===== config.mk =====
export PLATFORM = asap7
export DESIGN_NAME = clk_divider_bank_flat
export DESIGN_NICKNAME = d
export VERILOG_FILES = /design/src/rtl/clk_divider_bank_if.sv /design/src/rtl/clk_divider_bank.sv /design/src/flat_wrapper.sv
export SDC_FILE = /design/constraint.sdc
export NUM_CORES = 2
export LEC_CHECK = 0
export ABC_AREA = 1
export BUFFER_PORTS_ARGS = -buffer_cell BUFx4_ASAP7_75t_R
export CORE_ASPECT_RATIO = 1.5
export CORE_MARGIN = 1
export CORE_UTILIZATION = 46
export CORNER = WC
export DETAILED_ROUTE_END_ITERATION = 6
export PLACE_DENSITY = 0.76
export RECOVER_POWER = 50
export SKIP_LAST_GASP = 1
export SYNTH_ARGS = -nofsm -noshare
export SYNTH_HDL_FRONTEND = slang
export SYNTH_SLANG_ARGS = --single-unit

===== constraint.sdc =====
# times in ps, capacitances in fF
create_clock -name inclk -period 710 [get_ports inclk]
set_input_delay 35.5 -clock inclk [delete_from_list [all_inputs] [get_ports inclk]]
set_output_delay 35.5 -clock inclk [all_outputs]
set_load 1 [all_outputs]

===== src/rtl/clk_divider_bank_if.sv =====
// Control and status bundle for clk_divider_bank: per-channel enables, shadow
// loads and packed divisor/high-time buses in, divided clocks and flags out.
interface clk_divider_bank_if #(
  parameter int N_CH  = 4,
  parameter int CNT_W = 32
);
  logic [N_CH-1:0]       enable;
  logic                  sync;
  logic [N_CH-1:0]       load;
  logic [N_CH*CNT_W-1:0] divisor;
  logic [N_CH*CNT_W-1:0] high;
  logic [N_CH-1:0]       outclk;
  logic [N_CH-1:0]       tick;
  logic [N_CH-1:0]       pending;

  modport master (
    output enable, sync, load, divisor, high,
    input  outclk, tick, pending
  );

  modport slave (
    input  enable, sync, load, divisor, high,
    output outclk, tick, pending
  );
endinterface


===== src/rtl/clk_divider_bank.sv =====
// N_CH independent programmable clock dividers with double-buffered
// divisor/high-time, a period-start tick, and a shared phase-align strobe.
module clk_divider_bank #(
  parameter int N_CH       = 4,
  parameter int CNT_W      = 32,
  parameter int RESET_DIV  = 2,
  parameter int RESET_HIGH = 1
) (
  input  logic               inclk,
  input  logic               reset,
  clk_divider_bank_if.slave  bus
);

  localparam logic [CNT_W-1:0] RST_D = CNT_W'(RESET_DIV);
  localparam logic [CNT_W-1:0] RST_H = CNT_W'(RESET_HIGH);
  localparam logic [CNT_W-1:0] ONE   = CNT_W'(1);

  for (genvar gi = 0; gi < N_CH; gi++) begin : g_ch
    logic [CNT_W-1:0] d_reg, h_reg, sd_reg, sh_reg, cnt_reg;
    logic             pending_reg, outclk_reg, tick_reg;

    logic [CNT_W-1:0] d_app, h_app, idle_cnt;
    logic [CNT_W:0]   cnt_inc_wide;
    logic             wrap;

    // Post-apply values: the shadow wins only if it holds an unapplied update.
    always_comb begin
      d_app        = pending_reg ? sd_reg : d_reg;
      h_app        = pending_reg ? sh_reg : h_reg;
      idle_cnt     = (d_app <= ONE) ? '0 : d_app - ONE;
      cnt_inc_wide = {1'b0, cnt_reg} + (CNT_W + 1)'(1);
      wrap         = (d_reg <= ONE) || (cnt_reg == d_reg - ONE);
    end

    // A disabled channel parks its counter at the last count so that the
    // first enabled edge is a wrap and starts a clean period.
    always_ff @(posedge inclk or negedge reset) begin
      if (!reset) begin
        d_reg       <= RST_D;
        h_reg       <= RST_H;
        sd_reg      <= '0;
        sh_reg      <= '0;
        cnt_reg     <= '0;
        pending_reg <= 1'b0;
        outclk_reg  <= 1'b0;
        tick_reg    <= 1'b0;
      end else begin
        if (!bus.enable[gi]) begin
          d_reg       <= d_app;
          h_reg       <= h_app;
          pending_reg <= 1'b0;
          cnt_reg     <= idle_cnt;
          outclk_reg  <= 1'b0;
          tick_reg    <= 1'b0;
        end else if (bus.sync || wrap) begin
          d_reg       <= d_app;
          h_reg       <= h_app;
          pending_reg <= 1'b0;
          cnt_reg     <= '0;
          outclk_reg  <= (h_app != '0);
          tick_reg    <= 1'b1;
        end else begin
          cnt_reg     <= cnt_inc_wide[CNT_W-1:0];
          outclk_reg  <= (cnt_inc_wide < {1'b0, h_reg});
          tick_reg    <= 1'b0;
        end

        // A load on a boundary edge lands after the apply above, so the
        // freshly captured value stays pending for the next boundary.
        if (bus.load[gi]) begin
          sd_reg      <= bus.divisor[gi*CNT_W +: CNT_W];
          sh_reg      <= bus.high[gi*CNT_W +: CNT_W];
          pending_reg <= 1'b1;
        end
      end
    end

    assign bus.outclk[gi]  = outclk_reg;
    assign bus.tick[gi]    = tick_reg;
    assign bus.pending[gi] = pending_reg;
  end

endmodule


===== src/flat_wrapper.sv =====
// flat-port wrapper written by rule: the top's interface ports become plain ports
module clk_divider_bank_flat 
#(
  parameter int N_CH       = 4,
  parameter int CNT_W      = 32,
  parameter int RESET_DIV  = 2,
  parameter int RESET_HIGH = 1
)
  (inclk, reset, bus_enable, bus_sync, bus_load, bus_divisor, bus_high, bus_outclk, bus_tick, bus_pending);
  clk_divider_bank_if #(.N_CH(N_CH), .CNT_W(CNT_W)) bus_i ();
  input  logic inclk;
  input  logic reset;
  input wire logic [$bits(bus_i.enable)-1:0] bus_enable;
  input wire logic [$bits(bus_i.sync)-1:0] bus_sync;
  input wire logic [$bits(bus_i.load)-1:0] bus_load;
  input wire logic [$bits(bus_i.divisor)-1:0] bus_divisor;
  input wire logic [$bits(bus_i.high)-1:0] bus_high;
  output wire logic [$bits(bus_i.outclk)-1:0] bus_outclk;
  output wire logic [$bits(bus_i.tick)-1:0] bus_tick;
  output wire logic [$bits(bus_i.pending)-1:0] bus_pending;
  assign bus_i.enable = bus_enable;
  assign bus_i.sync = bus_sync;
  assign bus_i.load = bus_load;
  assign bus_i.divisor = bus_divisor;
  assign bus_i.high = bus_high;
  assign bus_outclk = bus_i.outclk;
  assign bus_tick = bus_i.tick;
  assign bus_pending = bus_i.pending;
  clk_divider_bank #(.N_CH(N_CH), .CNT_W(CNT_W), .RESET_DIV(RESET_DIV), .RESET_HIGH(RESET_HIGH)) u_core (.inclk(inclk), .reset(reset), .bus(bus_i));
endmodule

==> flow_summary.html <==
<table>
<tr><th>Metric</th><th>Value</th></tr>
<tr><th colspan="2">Worst setup path</th></tr>
<tr><td>Data required time of the critical path</td><td>~790 ps</td></tr>
<tr><td>Most numerous cell on the critical path</td><td>NAND2x1_ASAP7_75t_R</td></tr>
<tr><td>Kind of cell with the highest combined delay on the critical path</td><td>simple AND/OR/NAND/NOR gates</td></tr>
<tr><td>Worst-path fanout max</td><td>44</td></tr>
<tr><td>CP Launch Type</td><td>flop</td></tr>
<tr><td>Cell chain of the critical path</td><td>BUFx10 &gt; AND2x2 &gt; AO21x1 &gt; NAND2x1 &gt; NOR3x2 &gt; NAND3x2 &gt; NOR2x1 &gt; NAND2x1 &gt; NOR3x1 &gt; NAND2x1 &gt; NOR2x1 &gt; XOR2x2 &gt; OAI21x1</td></tr>
<tr><td>Critical setup path kind</td><td>reg2reg</td></tr>
<tr><td>CP Data Arrival Time</td><td>783 ps</td></tr>
<tr><td>CP Capture Type</td><td>flop</td></tr>
<tr><td>Crit-path slowest cell</td><td>DFFASRHQNx1_ASAP7_75t_R</td></tr>
<tr><td>Buffering stage count on the worst path with inverters included</td><td>1</td></tr>
<tr><td>Longest individual stage delay on the worst path</td><td>111 ps</td></tr>
<tr><th colspan="2">STA</th></tr>
<tr><td>Smallest setup slack after layout</td><td>10.5 ps</td></tr>
<tr><td>Accumulated negative setup slack</td><td>0 ps</td></tr>
<tr><td>Maximum clock frequency</td><td>between 1 and 1.5 GHz</td></tr>
<tr><td>Pin slew with the least headroom to its limit</td><td>496 ps</td></tr>
<tr><td>Post-Route Skew</td><td>around 14 ps</td></tr>
<tr><td>Setup-violating endpoint count in the final report</td><td>0</td></tr>
<tr><td>RSZ-0062 raised after global routing</td><td>yes</td></tr>
<tr><td>Share of the clock period used by the worst path after layout</td><td>0.985</td></tr>
<tr><td>Final period demand of the worst path</td><td>about 700 ps</td></tr>
<tr><td>Number of hold violations in the final report</td><td>0</td></tr>
<tr><td>Slew Limit Headroom</td><td>-0.550</td></tr>
<tr><td>Max Transition Viols Final</td><td>309</td></tr>
<tr><th colspan="2">Detailed routing</th></tr>
<tr><td>DRT antenna net count</td><td>0</td></tr>
<tr><td>Detailed Route Iter0 Violations</td><td>about 1100</td></tr>
<tr><td>Detailed-route via count</td><td>52500</td></tr>
<tr><td>TritonRoute pass-1 iters</td><td>4</td></tr>
<tr><td>Post-DR wirelength/cell</td><td>between 2 and 2.5 um</td></tr>
<tr><td>Detailed-route DRC error count</td><td>0</td></tr>
<tr><td>Total wire length</td><td>16.5 mm</td></tr>
<tr><td>Drt via density</td><td>a little under 7</td></tr>
<tr><th colspan="2">Power</th></tr>
<tr><td>Cell-internal power</td><td>1.79 mW</td></tr>
<tr><td>Net switching share of the total power</td><td>0.357</td></tr>
<tr><td>Part of the total power dissipated in the clock network</td><td>0.277</td></tr>
<tr><td>Combinational group share of total power</td><td>0.394</td></tr>
<tr><td>NetSw</td><td>approximately 1.0 mW</td></tr>
<tr><td>Largest vdd supply drop</td><td>~3800 uV</td></tr>
<tr><td>PnR Total Power</td><td>~2.8 mW</td></tr>
<tr><td>Leakage power total</td><td>around 8100 nW</td></tr>
<tr><td>Power per standard cell area</td><td>roughly 3300 nW/um2</td></tr>
<tr><td>Power share of the sequential group</td><td>0.329</td></tr>
<tr><th colspan="2">Yosys</th></tr>
<tr><td>Synth area leader</td><td>DFFASRHQNx1_ASAP7_75t_R</td></tr>
<tr><td>Number of distinct library cell variants in the gate-level netlist after synthesis</td><td>between 40 and 50</td></tr>
<tr><td>Instance count of the mapped netlist</td><td>about 5300</td></tr>
<tr><td>Average cell area after synthesis</td><td>around 0.13 um2</td></tr>
<tr><td>Top cell type's share of synthesized area</td><td>0.356</td></tr>
<tr><td>Sequential area share after synthesis</td><td>0.356</td></tr>
<tr><td>Synthesized area</td><td>about 690 um2</td></tr>
<tr><td>Flip-flop and latch count after synthesis</td><td>approximately 650</td></tr>
<tr><td>Yosys warning total</td><td>1</td></tr>
<tr><td>Dominant cells by area after synthesis</td><td>DFFASRHQNx1_ASAP7_75t_R, NOR2x1_ASAP7_75t_R, OAI21x1_ASAP7_75t_R</td></tr>
<tr><th colspan="2">Hold path</th></tr>
<tr><td>Worst Hold Class</td><td>in2reg</td></tr>
<tr><th colspan="2">Finish</th></tr>
<tr><td>Non-filler instance count after layout</td><td>approximately 7600</td></tr>
<tr><td>Synthesis-to-finish area growth</td><td>22.0%</td></tr>
<tr><td>Commonest non-fill, non-tap cells in the layout</td><td>BUFx2_ASAP7_75t_R, NOR2x1_ASAP7_75t_R, DFFASRHQNx1_ASAP7_75t_R, TIEHIx1_ASAP7_75t_R, AO21x1_ASAP7_75t_R</td></tr>
<tr><td>Fraction of layout instances using a drive strength above 1</td><td>0.315</td></tr>
<tr><td>Commonest non-fill, non-tap cell in the layout</td><td>BUFx2_ASAP7_75t_R</td></tr>
<tr><td>Fin util</td><td>0.563</td></tr>
<tr><td>Antenna cells</td><td>0</td></tr>
<tr><td>Total of fill cells in the finished design</td><td>between 7000 and 8000</td></tr>
<tr><td>Nets@finish</td><td>between 7000 and 8000</td></tr>
<tr><th colspan="2">Place</th></tr>
<tr><td>Post-detail-place hpwl</td><td>~12 mm</td></tr>
<tr><td>Port Buf Inserts</td><td>~280</td></tr>
<tr><td>Pre-CTS setup slack</td><td>14.0 ps</td></tr>
<tr><td>Total placed cells including tap cells</td><td>a little under 7000</td></tr>
<tr><td>Gpl congestion</td><td>a little over 0.6</td></tr>
<tr><th colspan="2">Die</th></tr>
<tr><td>Floorplan row count</td><td>approximately 180</td></tr>
<tr><td>Number of top-level pins</td><td>around 280</td></tr>
<tr><td>Initial standard-cell utilization of the core</td><td>0.461</td></tr>
<tr><td>Die area</td><td>between 1500 and 2000 um2</td></tr>
<tr><td>Width of the die</td><td>33.7 um</td></tr>
<tr><td>Placeable Area</td><td>roughly 1500 um2</td></tr>
<tr><td>Height of the die</td><td>49.6 um</td></tr>
<tr><th colspan="2">Global route</th></tr>
<tr><td>Number of global-route vias before repair</td><td>a little under 50000</td></tr>
<tr><td>Remaining Overflow, GRT</td><td>0</td></tr>
<tr><td>All-Layer GR Usage</td><td>0.116</td></tr>
<tr><td>Pin count of the biggest net entering global routing</td><td>79</td></tr>
<tr><td>Global-route wire length before repair</td><td>25.6 mm</td></tr>
<tr><th colspan="2">CTS</th></tr>
<tr><td>Worst-skew pair later-pin latency</td><td>approximately 120 ps</td></tr>
<tr><td>Num Clock Sinks</td><td>652</td></tr>
<tr><td>H-Tree Depth</td><td>2</td></tr>
<tr><td>Clock transition at the registers of the reported paths</td><td>roughly 23 ps</td></tr>
<tr><td>Library cell used as clock root buffer</td><td>BUFx16f_ASAP7_75t_R</td></tr>
<tr><td>Clock tree from TritonCTS</td><td>built</td></tr>
<tr><td>Max clock buf depth</td><td>3</td></tr>
<tr><td>TritonCTS Buffers</td><td>38</td></tr>
<tr><th colspan="2">Status</th></tr>
<tr><td>Violations in the final reports</td><td>slew limit</td></tr>
<tr><td>Status</td><td>finished, violations left</td></tr>
<tr><th colspan="2">Job</th></tr>
<tr><td>Reported max-cap violation count</td><td>0</td></tr>
</table>
## tightest hold or removal path, delay by kind of cell
family	cells	cell delay [ps]
AO/OA/AOI/OAI	1	29
buffers and inverters	3	89
## power groups by stage
stage	Clock, mW	Sequential [mW]	Combinational, mW
2_1_floorplan	0	0.922	0.844
3_3_place_gp	0	0.933	1.01
3_5_place_dp	0	0.934	1.02
4_1_cts	0.781	0.921	1.09
5_1_grt	0.807	0.930	1.15
6_report	0.775	0.923	1.10
## path summary, 6_finish.rpt
kind                       cells past startpoint                       start  slack, ps                         end
setup / recovery                              13  u_core.g_ch[3].pending_reg         10  u_core.g_ch[3].cnt_reg[27]
hold / removal                                 4             bus_divisor[40]         11    u_core.g_ch[1].sd_reg[8]
setup reg to reg                              13  u_core.g_ch[3].pending_reg         10  u_core.g_ch[3].cnt_reg[27]
hold reg to reg                                1     u_core.g_ch[0].h_reg[8]         82     u_core.g_ch[0].h_reg[8]
max in group asynchronous                      5                       reset        319  u_core.g_ch[1].cnt_reg[24]
min in group asynchronous                      4                       reset        101    u_core.g_ch[3].h_reg[26]
## synth_stat cells, drive strengths merged
master	instances
XOR2	264
MAJ	15
DFFASRHQN	652
NAND2	579
AND2	304
AND4	50
OR2	45
AOI22	14
AO22	13
OAI21	479
NAND3	136
BUF	230
NOR2	819
AOI211	5
AO21	580
OAI22	40
INV	575
XNOR2	66
OA22	4
OR3	24
NOR3	29
AND3	149
OA21	99
TIEHI	1
OR5	3
OR4	18
AOI21	114
AND5	24
## layer usage
metal | wire length [um] | vias up | global-route usage
M1 | - | 20200 | -
M6 | 0 | 0 | 0
M2 | 5540 | 29300 | 0.254
M4 | 1390 | 270 | 0.0162
M5 | 446 | 0 | 0.0223
M7 | 0 | - | 0
M3 | 9100 | 2802 | 0.269
## stage by stage
step           cell area (um2)  hold slack [ps]
5_1_grt                    847             3.57
3_5_place_dp               771             57.5
4_1_cts                    847            0.342
6_report                   847             10.8
2_1_floorplan              723            -7.34
3_3_place_gp               771             56.4
## timing repair
action	4_1_cts	5_1_grt
setup buffers	0	6
hold endpoints to repair	329	0
hold buffers	767	0
setup endpoints to repair	0	100
## cells by family (layout without fill, tap and decap cells)
kind of cell,count (synthesis),count (layout),synth area share
other,1,652,0.0000629
adder cells (fa/ha/maj),15,15,0.00283
flip-flops,652,652,0.356
AND/OR/NAND/NOR,2180,2180,0.297
AO/OA/AOI/OAI,1348,1348,0.203
buffers and inverters,805,1990,0.0645
XOR/XNOR,330,330,0.0763
## cell type report
| type | count | area, um2 | area share |
|---|---|---|---|
| Multi-Input combinational cell | 3873 | 403 | 0.476 |
| Tie cell | 652 | 28.5 | 0.0337 |
| Sequential cell | 652 | 247 | 0.292 |
| Inverter | 575 | 25.3 | 0.0299 |
| Tap cell | 441 | 12.9 | 0.0152 |
| Clock inverter | 15 | 1.95 | 0.00231 |
| Clock buffer | 51 | 18.2 | 0.0214 |
| Timing Repair Buffer | 1349 | 110 | 0.130 |
Power figures use the tool's default switching activity.
